--- src/rtl/axi_burst_writer.sv ---
// AXI4 write master: splits a beat-count write command into INCR bursts that are
// capped at MAX_BURST beats and never cross a 4 KB boundary.
module axi_burst_writer #(
    parameter int                  DATA_WIDTH  = 64,
    parameter int                  ADDR_WIDTH  = 29,
    parameter int                  ID_WIDTH    = 4,
    parameter logic [ID_WIDTH-1:0] AXI_ID      = '1,
    parameter int                  MAX_BURST   = 256,
    parameter int                  BEATS_WIDTH = 16
) (
    input  logic                      ACLK,
    input  logic                      ARESETN,
    input  logic                      cmd_valid,
    output logic                      cmd_ready,
    input  logic [ADDR_WIDTH-1:0]     cmd_addr,
    input  logic [BEATS_WIDTH-1:0]    cmd_beats,
    input  logic [DATA_WIDTH-1:0]     s_data,
    input  logic                      s_valid,
    output logic                      s_ready,
    output logic                      done,
    output logic                      err,
    output logic [ID_WIDTH-1:0]       m_axi_awid,
    output logic [ADDR_WIDTH-1:0]     m_axi_awaddr,
    output logic [7:0]                m_axi_awlen,
    output logic [2:0]                m_axi_awsize,
    output logic [1:0]                m_axi_awburst,
    output logic                      m_axi_awlock,
    output logic [3:0]                m_axi_awcache,
    output logic [2:0]                m_axi_awprot,
    output logic [3:0]                m_axi_awqos,
    output logic                      m_axi_awvalid,
    input  logic                      m_axi_awready,
    output logic [DATA_WIDTH-1:0]     m_axi_wdata,
    output logic [DATA_WIDTH/8-1:0]   m_axi_wstrb,
    output logic                      m_axi_wlast,
    output logic                      m_axi_wvalid,
    input  logic                      m_axi_wready,
    input  logic [ID_WIDTH-1:0]       m_axi_bid,
    input  logic [1:0]                m_axi_bresp,
    input  logic                      m_axi_bvalid,
    output logic                      m_axi_bready
);
    localparam int STRB_W = DATA_WIDTH / 8;
    localparam int SIZE   = $clog2(STRB_W);
    localparam int LEN_W  = 9;

    typedef enum logic [2:0] {
        IDLE  = 3'd0,
        CALC  = 3'd1,
        BURST = 3'd2,
        RESP  = 3'd3,
        DONE  = 3'd4
    } state_t;

    state_t                 state, state_nxt;
    logic [ADDR_WIDTH-1:0]  addr;
    logic [BEATS_WIDTH-1:0] remaining;
    logic [LEN_W-1:0]       len, beat_cnt, len_calc;
    logic [12:0]            to_4k;
    logic                   aw_done, w_done, err_acc;
    logic                   aw_hs, w_hs, b_hs;
    logic                   sig_unused;

    function automatic logic [LEN_W-1:0] burst_len(input logic [BEATS_WIDTH-1:0] rem,
                                                   input logic [12:0] room);
        logic [31:0] n;
        n = 32'(rem);
        if (n > 32'(MAX_BURST)) n = 32'(MAX_BURST);
        if (n > 32'(room)) n = 32'(room);
        return n[LEN_W-1:0];
    endfunction

    // Beats left before the next 4 KB page, then the clipped burst length
    assign to_4k    = (13'd4096 - {1'b0, addr[11:0]}) >> SIZE;
    assign len_calc = burst_len(remaining, to_4k);

    assign m_axi_awid    = AXI_ID;
    assign m_axi_awsize  = 3'(SIZE);
    assign m_axi_awburst = 2'b01;
    assign m_axi_awlock  = 1'b0;
    assign m_axi_awcache = 4'b0011;
    assign m_axi_awprot  = 3'b000;
    assign m_axi_awqos   = 4'b0000;
    assign m_axi_wstrb   = '1;
    assign m_axi_wdata   = s_data;

    assign m_axi_awvalid = (state == BURST) & ~aw_done;
    assign m_axi_wvalid  = (state == BURST) & ~w_done & s_valid;
    assign m_axi_wlast   = m_axi_wvalid & (beat_cnt == len - 9'd1);
    assign m_axi_bready  = (state == RESP);
    assign s_ready       = m_axi_wvalid & m_axi_wready;
    assign cmd_ready     = (state == IDLE);
    assign done          = (state == DONE);
    assign err           = (state == DONE) & err_acc;

    assign aw_hs = m_axi_awvalid & m_axi_awready;
    assign w_hs  = m_axi_wvalid & m_axi_wready;
    assign b_hs  = m_axi_bvalid & m_axi_bready;

    assign sig_unused = ^{m_axi_bid, cmd_addr[SIZE-1:0]};

    always_ff @(posedge ACLK or negedge ARESETN) begin
        if (!ARESETN) state <= IDLE;
        else          state <= state_nxt;
    end

    always_comb begin
        state_nxt = state;
        case (state)
            IDLE:    if (cmd_valid) state_nxt = (cmd_beats == '0) ? DONE : CALC;
            CALC:    state_nxt = BURST;
            BURST:   if ((aw_done | aw_hs) & (w_done | (w_hs & m_axi_wlast))) state_nxt = RESP;
            RESP:    if (b_hs) state_nxt = (remaining != BEATS_WIDTH'(len)) ? CALC : DONE;
            DONE:    state_nxt = IDLE;
            default: state_nxt = IDLE;
        endcase
    end

    always_ff @(posedge ACLK or negedge ARESETN) begin
        if (!ARESETN) begin
            addr         <= '0;
            remaining    <= '0;
            len          <= '0;
            beat_cnt     <= '0;
            aw_done      <= 1'b0;
            w_done       <= 1'b0;
            err_acc      <= 1'b0;
            m_axi_awaddr <= '0;
            m_axi_awlen  <= '0;
        end else begin
            case (state)
                IDLE: if (cmd_valid) begin
                    addr      <= {cmd_addr[ADDR_WIDTH-1:SIZE], {SIZE{1'b0}}};
                    remaining <= cmd_beats;
                    err_acc   <= 1'b0;
                end
                CALC: begin
                    len          <= len_calc;
                    m_axi_awaddr <= addr;
                    m_axi_awlen  <= 8'(len_calc - 9'd1);
                    aw_done      <= 1'b0;
                    w_done       <= 1'b0;
                    beat_cnt     <= '0;
                end
                BURST: begin
                    if (aw_hs) aw_done <= 1'b1;
                    if (w_hs) begin
                        beat_cnt <= beat_cnt + 9'd1;
                        if (m_axi_wlast) w_done <= 1'b1;
                    end
                end
                RESP: if (b_hs) begin
                    err_acc   <= err_acc | (m_axi_bresp != 2'b00);
                    addr      <= addr + (ADDR_WIDTH'(len) << SIZE);
                    remaining <= remaining - BEATS_WIDTH'(len);
                end
                default: ;
            endcase
        end
    end
endmodule

--- config.mk ---
export PLATFORM = asap7
export DESIGN_NAME = axi_burst_writer
export DESIGN_NICKNAME = d
export VERILOG_FILES = /design/src/rtl/axi_burst_writer.sv
export SDC_FILE = /design/constraint.sdc
export NUM_CORES = 1
export LEC_CHECK = 0
export ABC_AREA = 1
export BUFFER_PORTS_ARGS = -buffer_cell BUFx2_ASAP7_75t_R
export CAP_MARGIN = 20
export CORE_UTILIZATION = 23
export CORNER = TC
export DETAILED_ROUTE_END_ITERATION = 8
export GPL_TIMING_DRIVEN = 0
export PLACE_DENSITY_LB_ADDON = 0.05
export SYNTH_ARGS = -nofsm -noshare
export SYNTH_HDL_FRONTEND = slang
export SYNTH_SLANG_ARGS = --single-unit
--- constraint.sdc ---
# times in ps, capacitances in fF
create_clock -name ACLK -period 610 [get_ports ACLK]
set_clock_uncertainty 20 [all_clocks]
set_input_delay 0 -clock ACLK [delete_from_list [all_inputs] [get_ports ACLK]]
set_output_delay 0 -clock ACLK [all_outputs]
set_load 1 [all_outputs]
==> After elaboration in Yosys (flattened, before gate mapping) <==
Cells that the tools add are included.
{ "op_classes": {"n_mux": 24, "n_reduce_logical": 10, "n_eq_ne": 12, "magnitude_cmp": 2, "bitwise": 15, "n_addsub": 6} }
{ "ops": {"columns": ["cell", "count"], "rows": [
  ["$mux 29", 2],
  ["$pmux 29 s2", 1],
  ["$mux 16", 3],
  ["$pmux 16 s2", 1],
  ["$add 29x12->29", 1],
  ["$mux 9", 2],
  ["$pmux 9 s2", 1],
  ["$gt 16x10->1", 1],
  ["$gt 16x9->1 const B", 1],
  ["$logic_not 16->1", 1],
  ["$ne 16x9->1", 1],
  ["$sub 16x9->16", 1],
  ["$mux 3", 5],
  ["$sub 13x12->13 const A", 1],
  ["$pmux 3 s4", 1],
  ["$and 1x1->1", 10],
  ["$add 9x1->9 const B", 1],
  ["$eq 9x9->1", 1],
  ["$reduce_and 3->1", 3],
  ["$sub 9x1->9 const B", 1],
  ["$ne 2x2->1 const B", 4],
  ["$sub 8x1->8 const B", 1],
  ["$eq 3x2->1 const B", 2],
  ["$pmux 1 s2", 3],
  ["other kinds (9)", 20]
]} }
{ "totals": {"word_cells": 79, "output_inout_bits": 138, "register_bits": 106, "input_bits": 122} }

==> Depth between registers and ports, before layout <==
Gate-level depths: netlist (run 1).
{ "logic_depth": {"ltp_word": 9, "mapped_depth": 20, "mapped_depth_nobuf": 19} }

==> Worst setup path after synthesis (run 1) <==
OpenSTA, ideal clock, no wires.
{ "synth_path": {"path_kind": "register to register", "start": "reg len[1]", "end": "reg addr[25]", "path_slack_ps": 61.2, "period_less_slack_ps": 548.8, "stages_incl_launch_ff": 20, "required_ps": 565.3, "arrival_time_ps": 504.1, "setup_ps": 24.7, "path_buffers": 0, "cell_sequence": "DFFASRHQNx1 > INVx1 > FAx1 > INVx1 > FAx1 > OR2x2 > AOI21x1 > AO21x1 > NAND2x1 > NAND2x1 > NAND2x1 > NOR2x1 > NAND2x1 > NOR2x1 > NAND2x1 > NOR2x1 > NAND2x1 > NOR2x1 > AO21x1 > OAI21x1"} }
{ "synth_via": {"elab_chain_cells": 3} }
{ "synth_rtl": {"columns": ["element", "line_no", "rtl"], "rows": [
  ["start, declared", "58", "logic [LEN_W-1:0] len, beat_cnt, len_calc;"],
  ["start signal, assigned", "138", "len <= len_calc;"],
  ["$add 29x12->29", "154", "addr <= addr + (ADDR_WIDTH'(len) << SIZE);"],
  ["$mux 29", "152", "RESP: if (b_hs) begin"],
  ["$pmux 29 s2", "131", "case (state)"],
  ["end signal, assigned", "133", "addr <= {cmd_addr[ADDR_WIDTH-1:SIZE], {SIZE{1'b0}}};"],
  ["end signal, assigned", "154", null],
  ["end, declared", "56", "logic [ADDR_WIDTH-1:0] addr;"]
]} }
Every way passes these cells. The select of a mux whose other input is x is not followed.
A chain may end at the register's enable or synchronous reset.

==> Worst setup path after layout (run 1) <==
{ "layout_path": {"start": "reg len[0]", "end": "reg addr[25]"} }
Same word-level chain as after synthesis.

==> results of run 1 <==
metrics by stage:
step                      util (%)  hold slack, ps  instances  setup TNS [ps]  total power [uW]
after floorplan                  -           -41.2       1097               0              1290
after global placement        27.5            4.53       1419           -88.7              1500
after detailed placement      27.7           -11.1       1422           -70.7              1500
after CTS                     30.7           0.566       1611               0              1720
after global routing          30.9           0.502       1619               0              1800
final                         30.9            5.01       1619               0              1720
worst max-delay path, stage by stage (launching register included):
cell                     delay, ps
DFFASRHQNx1_ASAP7_75t_R         56
BUFx3_ASAP7_75t_R               27
NOR2x1_ASAP7_75t_R              19
FAx1_ASAP7_75t_R                26
INVx1_ASAP7_75t_R               27
FAx1_ASAP7_75t_R                34
OR2x2_ASAP7_75t_R               33
AOI21x1_ASAP7_75t_R             13
AO21x1_ASAP7_75t_R              30
NAND2x1_ASAP7_75t_R             15
NAND2x1_ASAP7_75t_R             15
NAND2x1_ASAP7_75t_R             22
NOR2x1_ASAP7_75t_R              19
NAND2x1_ASAP7_75t_R             29
NOR2x2_ASAP7_75t_R              25
NAND2x2_ASAP7_75t_R             26
NOR2x1_ASAP7_75t_R              20
NAND2x1_ASAP7_75t_R             29
NOR2x1_ASAP7_75t_R              27
AO21x1_ASAP7_75t_R              30
OAI21x1_ASAP7_75t_R             12
final cells by class:
type / count / area, um^2
buffer: 133 / 9.81
tie: 132 / 5.77
tap: 166 / 4.84
multi-input combinational: 590 / 62.8
fill: 2640 / 348
clock inverter: 5 / 0.437
sequential: 100 / 37.9
clock buffer: 11 / 1.82
inverter: 142 / 6.30
timing repair buffer: 340 / 25.8
metal layers:
metal  track usage, %  vias up  part of all wire, %
M7                  0        -                    0
M6                  0        0                    0
M5               1.96        0                  3.6
M4               2.44      166                  5.5
M3               15.3      407                   49
M2               16.5     5400                   42
M1                  -     3776                    -
timing repair:
| item | in CTS | in global routing |
|---|---|---|
| setup buffers | 1 | 8 |
| hold endpoints to repair | 119 | 0 |
| resized for setup | 1 | 5 |
| hold buffers | 172 | 0 |
| pin swaps | 0 | 5 |
| endpoints found under the setup margin | 6 | 10 |
final timing paths:
path / from / to / slack, ps / depth (start not counted)
worst max-delay path: len[0]$_DFFE_PN0P_ / addr[25]$_DFFE_PN0P_ / 34 / 20
worst min-delay path: cmd_addr[27] / addr[27]$_DFFE_PN0P_ / 5 / 6
worst max register to register: len[0]$_DFFE_PN0P_ / addr[25]$_DFFE_PN0P_ / 34 / 20
worst min register to register: m_axi_awlen[1]$_DFFE_PN0P_ / m_axi_awlen[1]$_DFFE_PN0P_ / 37 / 1
max in group asynchronous: ARESETN / m_axi_awaddr[22]$_DFFE_PN0P_ / 438 / 8
min in group asynchronous: ARESETN / m_axi_awaddr[7]$_DFFE_PN0P_ / 7 / 6
placed cells by master, fill, tap and decap left out, types with 3 or more instances in the layout:
cell type                  n
AND4x1_ASAP7_75t_R         4
NOR2x2_ASAP7_75t_R         9
BUFx8_ASAP7_75t_R         10
AO221x1_ASAP7_75t_R        8
NOR3x1_ASAP7_75t_R         9
OR3x1_ASAP7_75t_R         12
AO22x1_ASAP7_75t_R        15
BUFx16f_ASAP7_75t_R        3
AND2x2_ASAP7_75t_R        25
XOR2x2_ASAP7_75t_R        34
TIEHIx1_ASAP7_75t_R      117
AOI22x1_ASAP7_75t_R        9
INVx1_ASAP7_75t_R        137
TIELOx1_ASAP7_75t_R       15
OA21x2_ASAP7_75t_R        33
NAND2x1_ASAP7_75t_R      103
AO21x1_ASAP7_75t_R        83
NOR2x1_ASAP7_75t_R       114
XNOR2x2_ASAP7_75t_R       11
AND5x1_ASAP7_75t_R         4
DFFASRHQNx1_ASAP7_75t_R  100
OAI21x1_ASAP7_75t_R       27
INVx2_ASAP7_75t_R          4
NAND3x1_ASAP7_75t_R        6
OR2x2_ASAP7_75t_R          3
AND3x1_ASAP7_75t_R        18
NAND2x2_ASAP7_75t_R       16
INVx3_ASAP7_75t_R          3
BUFx3_ASAP7_75t_R         10
BUFx2_ASAP7_75t_R        457
FAx1_ASAP7_75t_R           6
OR4x1_ASAP7_75t_R          3
AOI21x1_ASAP7_75t_R       25
registers in the layout, indices dropped and copies added (netlist names):
register and count:
remaining 16, state 3, m_axi_awlen 8, err_acc 1
addr 26, aw_done 1, w_done 1, beat_cnt 9
m_axi_awaddr 26, len 9
logic make-up after synthesis:
| group | share of synthesized area (%) |
|---|---|
| AOI/OAI and AO/OA | 19.2 |
| xor gates and xnor gates | 6.49 |
| adders and majority gates | 1.28 |
| buffers and inverters | 13.8 |
| DFF | 32.5 |
| other | 0.0750 |
| and+or+nand+nor | 26.7 |
power by group:
group / switching, uW / internal (uW)
Combinational: 629 / 554
Sequential: 78.2 / 315
Clock: 76.5 / 61.6
==> tab_implementation.tex, run 1 <==
\begin{tabular}{lr}
\hline
Metric & Value \\
\hline
\multicolumn{2}{l}{\textbf{Placement}} \\
\quad Area of placed instances & 140 um\^{}2 \\
\quad Placed wire-length estimate & 2900 um \\
\quad Count of input and output buffers & 156 \\
\quad Placer's final routability congestion estimate & 0.561 \\
\quad Pre-CTS WS & -28.1 ps \\
\multicolumn{2}{l}{\textbf{Routing}} \\
\quad Wire length on M2 & 1560 um \\
\quad Number of design-rule violations left by the first detailed-router iteration & 163 \\
\quad M4 layer wire length in the routed design & 205 um \\
\quad Post-route DRC & 0 \\
\quad Vias per std cell & 6.02 \\
\quad Drt wl/cell & 2.30 um \\
\quad M3 wirelength from detailed routing & 1820 um \\
\quad Number of nets with antenna violations after detailed routing & 0 \\
\quad Via count & 9749 \\
\quad Detailed Routing Iterations Pass 1 & 3 \\
\quad Final Routed Wirelength & 3720 um \\
\multicolumn{2}{l}{\textbf{STA}} \\
\quad Setup violation total in the final timing report & 0 \\
\quad Total count of hold-check failures in the final report & 0 \\
\quad Post-route fraction of the period consumed by the critical path & 94.4\% \\
\quad Final max-slew violation count & 0 \\
\quad RSZ-0062 raised after global routing & no \\
\quad Slew margin rel. & 65.3\% \\
\quad Actual slew at the worst max-slew pin & 111 ps \\
\quad Post-layout minimum cycle time & 576 ps \\
\quad Peak Freq & 1740 MHz \\
\quad Post-route worst setup slack & 34.1 ps \\
\multicolumn{2}{l}{\textbf{Yosys}} \\
\quad Cell types with the largest area share after synthesis & DFFASRHQNx1\_ASAP7\_75t\_R (32\%), NOR2x1\_ASAP7\_75t\_R (8.7\%), BUFx2\_ASAP7\_75t\_R (8.1\%) \\
\quad Library cell with the highest instance count after synthesis & INVx1\_ASAP7\_75t\_R \\
\quad Top cell type's share of synthesized area & 32.5\% \\
\quad Seq/Total Area, Yosys & 32.5\% \\
\quad Number of instances in the synthesized netlist & 967 \\
\quad Avg Inst Size Synth & 0.121 um\^{}2 \\
\quad Count of different cell masters after synthesis & 40 \\
\quad Async set-or-reset flop fraction in the synthesized netlist & 100\% \\
\quad Cell type with the largest total area after synthesis & DFFASRHQNx1\_ASAP7\_75t\_R \\
\quad Synthesized cell area & 117 um\^{}2 \\
\quad Synthesis-stage register bit count & 100 \\
\quad Primary FF master, synth & DFFASRHQNx1\_ASAP7\_75t\_R \\
\quad Cell types with the highest counts after synthesis & INVx1\_ASAP7\_75t\_R (138), BUFx2\_ASAP7\_75t\_R (130), NOR2x1\_ASAP7\_75t\_R (116) \\
\quad Warnings, synthesis & 1 \\
\multicolumn{2}{l}{\textbf{Layout}} \\
\quad Layout net count & 1576 \\
\quad Design Area, Final & 155 um\^{}2 \\
\quad Diodes inserted & 0 \\
\quad Growth of design area from synthesis to finish & 33.3\% \\
\quad Share of cells above drive strength 1 & 43.3\% \\
\multicolumn{2}{l}{\textbf{Worst setup path}} \\
\quad Maximum fanout encountered on the critical timing path & 6 \\
\quad Critical path class & reg -> reg \\
\quad Worst Setup End Kind & flop \\
\quad CP Data Required Time & 633 ps \\
\quad Kind of launch point of the worst setup path & flop \\
\quad Worst path arrival time & 598 ps \\
\multicolumn{2}{l}{\textbf{CTS}} \\
\quad Latest clock arrival within the worst-skew pair & 60 ps \\
\quad Largest buffer count on any clock path & 2 \\
\quad CTS H-Tree Depth & 3 \\
\quad Clock tree from TritonCTS & done \\
\quad Number of buffers created by CTS & 9 \\
\quad Clock transition at the registers of the reported paths & 21 ps \\
\quad Cell at the root of the clock tree & BUFx8\_ASAP7\_75t\_R \\
\quad CTS Sinks & 100 \\
\multicolumn{2}{l}{\textbf{Power and ir drop}} \\
\quad Power Dens Cells & 11000 nW/um\^{}2 \\
\quad Peak supply drop & 2020 uV \\
\quad Leakage power summed over all cells & 0.111 uW \\
\multicolumn{2}{l}{\textbf{Floorplan}} \\
\quad Core area & 503 um\^{}2 \\
\quad Y dimension of the die & 24.5 um \\
\quad Starting density of the core & 23.2\% \\
\quad IO Count & 260 \\
\quad Full die area & 601 um\^{}2 \\
\quad DIE WIDTH & 24.5 um \\
\quad Count of standard-cell rows & 83 \\
\multicolumn{2}{l}{\textbf{GRT}} \\
\quad Number of global-route vias before repair & 9156 \\
\quad Global-route wire length before repair & 5410 um \\
\quad GRT Resource Usage Total & 7.45\% \\
\quad Maximum number of pins on one net before global-route repair & 34 \\
\quad Total grt overflow & 0 \\
\multicolumn{2}{l}{\textbf{Flow run}} \\
\quad Max-cap violations & 0 \\
\multicolumn{2}{l}{\textbf{Run status}} \\
\quad Outcome & complete, no violations \\
\multicolumn{2}{l}{\textbf{Worst hold path}} \\
\quad Path category of the worst min-delay check & in -> reg \\
\hline
\end{tabular}
Note: power is estimated with default switching activity, not from simulation.
==> inputs of run 2 (changes only) <==
--- a/config.mk
+++ b/config.mk
@@ -8,6 +8,7 @@
 export ABC_AREA = 1
 export BUFFER_PORTS_ARGS = -buffer_cell BUFx2_ASAP7_75t_R
 export CAP_MARGIN = 20
+export CORE_ASPECT_RATIO = 2
 export CORE_UTILIZATION = 23
 export CORNER = TC
 export DETAILED_ROUTE_END_ITERATION = 8
==> tab_implementation.tex, run 2 (synthesized netlist as in run 1, its figures left out) <==
\begin{tabular}{lr}
\hline
Metric & Value \\
\hline
\multicolumn{2}{l}{\textbf{Layout}} \\
\quad Layout net count & 1570 \\
\quad Filler Cell Count & 2629 \\
\quad Core occupancy in the finished layout & 31.4\% \\
\quad Biggest registers after layout & addr x26, m\_axi\_awaddr x26, remaining x16 \\
\quad Highest-count cells in the layout ignoring fill and taps & BUFx2\_ASAP7\_75t\_R (453), INVx1\_ASAP7\_75t\_R (137), TIEHIx1\_ASAP7\_75t\_R (117) \\
\quad Design Area, Final & 158 um\^{}2 \\
\quad Most frequent standard cell in the layout excluding fill and tap cells & BUFx2\_ASAP7\_75t\_R \\
\quad Growth of design area from synthesis to finish & 35.1\% \\
\quad Share of cells above drive strength 1 & 43.1\% \\
\quad Diodes inserted & 0 \\
\multicolumn{2}{l}{\textbf{GRT}} \\
\quad GRT Resource Usage Total & 7.63\% \\
\quad Number of global-route vias before repair & 9331 \\
\quad Global-route wire length before repair & 5550 um \\
\quad Maximum number of pins on one net before global-route repair & 42 \\
\quad Total grt overflow & 0 \\
\multicolumn{2}{l}{\textbf{Worst setup path}} \\
\quad CP Data Required Time & 630 ps \\
\quad Kind of launch point of the worst setup path & flop \\
\quad Maximum fanout encountered on the critical timing path & 5 \\
\quad Worst path arrival time & 601 ps \\
\quad Critical path class & reg -> reg \\
\quad Worst Setup End Kind & flop \\
\multicolumn{2}{l}{\textbf{STA}} \\
\quad Peak Freq & 1720 MHz \\
\quad Final max-slew violation count & 0 \\
\quad Total negative slack & 0 ps \\
\quad Post-route worst setup slack & 29.6 ps \\
\quad Worst hold-check slack & 3.05 ps \\
\quad Actual slew at the worst max-slew pin & 145 ps \\
\quad Total count of hold-check failures in the final report & 0 \\
\quad Setup violation total in the final timing report & 0 \\
\quad RSZ-0062 raised after global routing & no \\
\quad Slew margin rel. & 54.8\% \\
\quad Post-layout minimum cycle time & 580 ps \\
\quad Post-route fraction of the period consumed by the critical path & 95.1\% \\
\multicolumn{2}{l}{\textbf{Floorplan}} \\
\quad Count of standard-cell rows & 117 \\
\quad DIE WIDTH & 17.9 um \\
\quad Core area & 502 um\^{}2 \\
\quad Full die area & 607 um\^{}2 \\
\quad IO Count & 260 \\
\quad Starting density of the core & 23.3\% \\
\quad Y dimension of the die & 33.8 um \\
\multicolumn{2}{l}{\textbf{Placement}} \\
\quad Count of input and output buffers & 156 \\
\quad Area of placed instances & 141 um\^{}2 \\
\quad Placed wire-length estimate & 3100 um \\
\quad Placer's final routability congestion estimate & 0.545 \\
\quad Pre-CTS WS & -48.1 ps \\
\multicolumn{2}{l}{\textbf{CTS}} \\
\quad CTS H-Tree Depth & 3 \\
\quad Cell at the root of the clock tree & BUFx8\_ASAP7\_75t\_R \\
\quad Largest buffer count on any clock path & 2 \\
\quad Clock tree from TritonCTS & done \\
\quad Clock transition at the registers of the reported paths & 23 ps \\
\quad Latest clock arrival within the worst-skew pair & 61 ps \\
\quad CTS Sinks & 100 \\
\quad Number of buffers created by CTS & 9 \\
\multicolumn{2}{l}{\textbf{Worst hold path}} \\
\quad Path category of the worst min-delay check & in -> reg \\
\multicolumn{2}{l}{\textbf{Routing}} \\
\quad Post-route DRC & 0 \\
\quad Number of design-rule violations left by the first detailed-router iteration & 165 \\
\quad Final Routed Wirelength & 3820 um \\
\quad Number of nets with antenna violations after detailed routing & 0 \\
\quad Drt wl/cell & 2.27 um \\
\quad Detailed Routing Iterations Pass 1 & 4 \\
\quad Vias per std cell & 5.58 \\
\quad Via count & 9382 \\
\multicolumn{2}{l}{\textbf{Run status}} \\
\quad Outcome & complete, no violations \\
\multicolumn{2}{l}{\textbf{Power and ir drop}} \\
\quad Power Dens Cells & 11100 nW/um\^{}2 \\
\quad Leakage power summed over all cells & 0.112 uW \\
\quad Peak supply drop & 1940 uV \\
\multicolumn{2}{l}{\textbf{Flow run}} \\
\quad Max-cap violations & 0 \\
\hline
\end{tabular}
run 2: power by group:
part           switching, uW  leakage (uW)  internal, uW
Sequential              81.3        0.0171           315
Clock                   74.2       0.00374          84.4
Combinational            641        0.0910           550
run 2: worst paths after layout:
check                                      startpoint                            to  slack (ps)  cells after the start
min                                      cmd_beats[8]          state[2]$_DFFE_PN0P_           3                      6
max in group asynchronous                     ARESETN   m_axi_awaddr[6]$_DFFE_PN0P_         400                      8
max reg2reg                       addr[4]$_DFFE_PN0P_          addr[25]$_DFFE_PN0P_          30                     19
min reg2reg                m_axi_awlen[1]$_DFFE_PN0P_    m_axi_awlen[1]$_DFFE_PN0P_          37                      1
min in group asynchronous                     ARESETN  m_axi_awaddr[15]$_DFFE_PN0P_          15                      6
max                               addr[4]$_DFFE_PN0P_          addr[25]$_DFFE_PN0P_          30                     19
run 2: cell type report:
cell class / count / area, um^2 / area share (%)
multi-input combinational: 590 / 62.9 / 39.9
sequential: 100 / 37.9 / 24.1
buffer: 133 / 9.81 / 6.23
timing repair buffer: 334 / 25.4 / 16.1
clock inverter: 1 / 0.102 / 0.0648
inverter: 142 / 6.30 / 4.00
clock buffer: 15 / 2.61 / 1.66
tie: 132 / 5.77 / 3.66
tap: 234 / 6.82 / 4.33
run 2: metal layers:
| metal | wire length (um) | global-route usage (%) | vias to the layer above |
|---|---|---|---|
| M6 | 0 | 0 | 0 |
| M5 | 64 | 1.48 | 0 |
| M7 | 0 | 0 | - |
| M1 | - | - | 3763 |
| M4 | 277 | 2.51 | 55 |
| M2 | 1250 | 13.3 | 5141 |
| M3 | 2230 | 19.0 | 423 |
run 2: worst max-delay path: stages (launching register included):
cell and delay (ps):
DFFASRHQNx1_ASAP7_75t_R 82, INVx1_ASAP7_75t_R 28, FAx1_ASAP7_75t_R 27, INVx1_ASAP7_75t_R 23
FAx1_ASAP7_75t_R 32, OR2x2_ASAP7_75t_R 32, AOI21x1_ASAP7_75t_R 12, AO21x1_ASAP7_75t_R 31
NAND2x1_ASAP7_75t_R 16, NAND2x1_ASAP7_75t_R 14, NAND2x1_ASAP7_75t_R 20, NOR2x1_ASAP7_75t_R 23
NAND2x2_ASAP7_75t_R 25, NOR2x2_ASAP7_75t_R 23, NAND2x2_ASAP7_75t_R 25, NOR2x1_ASAP7_75t_R 20
NAND2x1_ASAP7_75t_R 26, NOR2x1_ASAP7_75t_R 29, AO21x1_ASAP7_75t_R 30, OAI21x1_ASAP7_75t_R 13
run 2: metrics by stage:
step	power, uW	instances
global placement	1510	1487
global route	1830	1681
CTS	1760	1674
finish	1750	1681
detailed placement	1510	1489
floorplan	1290	1097
run 2: repair_timing:
item | CTS | global route
hold endpoints to repair | 109 | 0
gates resized for setup | 4 | 3
setup buffers | 1 | 7
setup endpoints to repair | 7 | 11
pin swaps | 1 | 3
hold buffers | 168 | 0
==> inputs of run 3 (changes only) <==
--- a/config.mk
+++ b/config.mk
@@ -14,6 +14,7 @@
 export DETAILED_ROUTE_END_ITERATION = 8
 export GPL_TIMING_DRIVEN = 0
 export PLACE_DENSITY_LB_ADDON = 0.05
+export RECOVER_POWER = 100
 export SYNTH_ARGS = -nofsm -noshare
 export SYNTH_HDL_FRONTEND = slang
 export SYNTH_SLANG_ARGS = --single-unit
==> tab_implementation.tex, run 3 (synthesized netlist as in run 1, its figures left out) <==
\begin{tabular}{lr}
\hline
Metric & Value \\
\hline
\multicolumn{2}{l}{\textbf{Routing}} \\
\quad Drt wl/cell & 2.27 um \\
\quad Vias per std cell & 5.56 \\
\quad Detailed Routing Iterations Pass 1 & 4 \\
\quad Wire length on M2 & 1250 um \\
\quad M4 layer wire length in the routed design & 282 um \\
\quad Number of design-rule violations left by the first detailed-router iteration & 159 \\
\quad Number of nets with antenna violations after detailed routing & 0 \\
\quad Final Routed Wirelength & 3810 um \\
\quad M3 wirelength from detailed routing & 2220 um \\
\quad Via count & 9350 \\
\quad Post-route DRC & 0 \\
\multicolumn{2}{l}{\textbf{Floorplan}} \\
\quad Core area & 502 um\^{}2 \\
\quad Starting density of the core & 23.3\% \\
\quad Full die area & 607 um\^{}2 \\
\quad DIE WIDTH & 17.9 um \\
\quad Y dimension of the die & 33.8 um \\
\quad Count of standard-cell rows & 117 \\
\quad IO Count & 260 \\
\multicolumn{2}{l}{\textbf{GRT}} \\
\quad GRT Resource Usage Total & 7.63\% \\
\quad Number of global-route vias before repair & 9331 \\
\quad Total grt overflow & 0 \\
\quad Maximum number of pins on one net before global-route repair & 42 \\
\quad Global-route wire length before repair & 5550 um \\
\multicolumn{2}{l}{\textbf{STA}} \\
\quad Post-route fraction of the period consumed by the critical path & 95.5\% \\
\quad RSZ-0062 raised after global routing & no \\
\quad Post-layout minimum cycle time & 583 ps \\
\quad Peak Freq & 1720 MHz \\
\quad Actual slew at the worst max-slew pin & 199 ps \\
\quad Final max-slew violation count & 0 \\
\quad Total count of hold-check failures in the final report & 0 \\
\quad Worst hold-check slack & 3.32 ps \\
\quad Setup violation total in the final timing report & 0 \\
\quad Total negative slack & 0 ps \\
\quad Slew margin rel. & 37.8\% \\
\multicolumn{2}{l}{\textbf{Layout}} \\
\quad Most frequent standard cell in the layout excluding fill and tap cells & BUFx2\_ASAP7\_75t\_R \\
\quad Highest-count cells in the layout ignoring fill and taps & BUFx2\_ASAP7\_75t\_R (460), INVx1\_ASAP7\_75t\_R (137), TIEHIx1\_ASAP7\_75t\_R (117) \\
\quad Diodes inserted & 0 \\
\quad Share of cells above drive strength 1 & 43.0\% \\
\quad Biggest registers after layout & addr x26, m\_axi\_awaddr x26, remaining x16 \\
\quad Filler Cell Count & 2637 \\
\quad Layout net count & 1570 \\
\quad Growth of design area from synthesis to finish & 34.2\% \\
\multicolumn{2}{l}{\textbf{Placement}} \\
\quad Placer's final routability congestion estimate & 0.545 \\
\quad Placed wire-length estimate & 3100 um \\
\quad Count of input and output buffers & 156 \\
\multicolumn{2}{l}{\textbf{CTS}} \\
\quad CTS Sinks & 100 \\
\quad Largest buffer count on any clock path & 2 \\
\quad Latest clock arrival within the worst-skew pair & 61 ps \\
\quad Cell at the root of the clock tree & BUFx8\_ASAP7\_75t\_R \\
\quad Clock tree from TritonCTS & done \\
\quad Number of buffers created by CTS & 9 \\
\quad Clock transition at the registers of the reported paths & 23 ps \\
\quad CTS H-Tree Depth & 3 \\
\multicolumn{2}{l}{\textbf{Worst setup path}} \\
\quad CP Data Required Time & 633 ps \\
\quad Setup slack of the most critical reg-to-reg path & 27 ps \\
\quad Maximum fanout encountered on the critical timing path & 8 \\
\quad Crit path buffers/inverters & 3 \\
\quad Worst path top cell family by delay & simple AND/OR/NAND/NOR gates \\
\quad Cells along the critical path & NAND2x2, NOR2x2, NAND2x2, AOI21x1, BUFx6f, BUFx2, NAND2x2, XOR2x2, NOR2x2, NAND3x1, NOR2x1, AOI21x1, NAND2x1, NAND2x1, INVx3, NAND2x2, NOR2x2, XOR2x1, AOI21x1 \\
\quad Cell at the slowest stage of the critical path & DFFASRHQNx1\_ASAP7\_75t\_R \\
\quad Critical path class & reg -> reg \\
\quad Stage delay of the slowest cell on the critical path & 85 ps \\
\quad Worst path arrival time & 606 ps \\
\quad Kind of launch point of the worst setup path & flop \\
\quad Top cell by count, worst path & NAND2x2\_ASAP7\_75t\_R \\
\quad Worst Setup End Kind & flop \\
\multicolumn{2}{l}{\textbf{Power and ir drop}} \\
\quad PnR Total Power & 1740 uW \\
\quad Power Dens Cells & 11100 nW/um\^{}2 \\
\quad Peak supply drop & 1940 uV \\
\quad Leakage power summed over all cells & 0.110 uW \\
\multicolumn{2}{l}{\textbf{Run status}} \\
\quad Outcome & complete, no violations \\
\multicolumn{2}{l}{\textbf{Flow run}} \\
\quad Max-cap violations & 0 \\
\multicolumn{2}{l}{\textbf{Worst hold path}} \\
\quad Path category of the worst min-delay check & in -> reg \\
\hline
\end{tabular}
run 3: cell count changes in the layout (fill, tap and decap cells not counted):
cell,previous run,this run
BUFx2_ASAP7_75t_R,453,460
BUFx3_ASAP7_75t_R,8,5
BUFx24_ASAP7_75t_R,2,0
BUFx6f_ASAP7_75t_R,3,1
NAND2x1_ASAP7_75t_R,102,104
NAND2x2_ASAP7_75t_R,17,15
run 3: metrics by stage:
step | setup slack, ps | cell area [um^2] | utilization (%) | cells
floorplan | 61.2 | 122 | - | 1097
global placement | -48.3 | 141 | 28.0 | 1487
detailed placement | -48.1 | 141 | 28.2 | 1489
CTS | 0.393 | 157 | 31.2 | 1674
global route | 1.05 | 157 | 31.2 | 1681
finish | 27.2 | 157 | 31.2 | 1681
run 3: routing by layer:
| metal | GRT usage (%) | vias to the layer above | part of all wire [%] |
|---|---|---|---|
| M2 | 13.3 | 5111 | 33 |
| M5 | 1.48 | 0 | 1.7 |
| M4 | 2.51 | 55 | 7.4 |
| M7 | 0 | - | 0 |
| M1 | - | 3763 | - |
| M6 | 0 | 0 | 0 |
| M3 | 19.0 | 421 | 58 |
run 3: cell type report:
type	instances	area, um^2	share of cell area [%]
tie	132	5.77	3.69
inverter	142	6.30	4.02
timing repair buffer	334	24.5	15.6
clock buffer	15	2.61	1.67
sequential	100	37.9	24.2
buffer	133	9.81	6.27
tap	234	6.82	4.36
multi-input combinational	590	62.7	40.1
clock inverter	1	0.102	0.0652
run 3: repair_timing:
action	in CTS	in global routing
resized for setup	4	3
pin swaps	1	3
hold buffers	168	0
endpoints found under the setup margin	7	11
endpoints found under the hold margin	109	0
setup buffers	1	7
run 3: final timing paths:
| check | cells after the start | end | start |
|---|---|---|---|
| min | 6 | state[2]$_DFFE_PN0P_ | cmd_beats[8] |
| min in group asynchronous | 6 | m_axi_awaddr[15]$_DFFE_PN0P_ | ARESETN |
| max reg2reg | 19 | m_axi_awlen[4]$_DFFE_PN0P_ | remaining[10]$_DFFE_PN0P_ |
| max | 19 | m_axi_awlen[4]$_DFFE_PN0P_ | remaining[10]$_DFFE_PN0P_ |
| max in group asynchronous | 8 | len[1]$_DFFE_PN0P_ | ARESETN |
| min reg2reg | 1 | m_axi_awlen[1]$_DFFE_PN0P_ | m_axi_awlen[1]$_DFFE_PN0P_ |
run 3: tightest hold or removal path, stage by stage:
cell and delay [ps]:
BUFx2_ASAP7_75t_R 13, BUFx2_ASAP7_75t_R 17, INVx1_ASAP7_75t_R 7, AND4x1_ASAP7_75t_R 20, AO22x1_ASAP7_75t_R 23, AND2x2_ASAP7_75t_R 20
run 3: report_power, final:
group | internal (uW) | total [uW] | switching, uW | leakage (uW)
Sequential | 315 | 397 | 81.3 | 0.0171
Clock | 84.4 | 159 | 74.2 | 0.00374
Combinational | 546 | 1190 | 639 | 0.0890
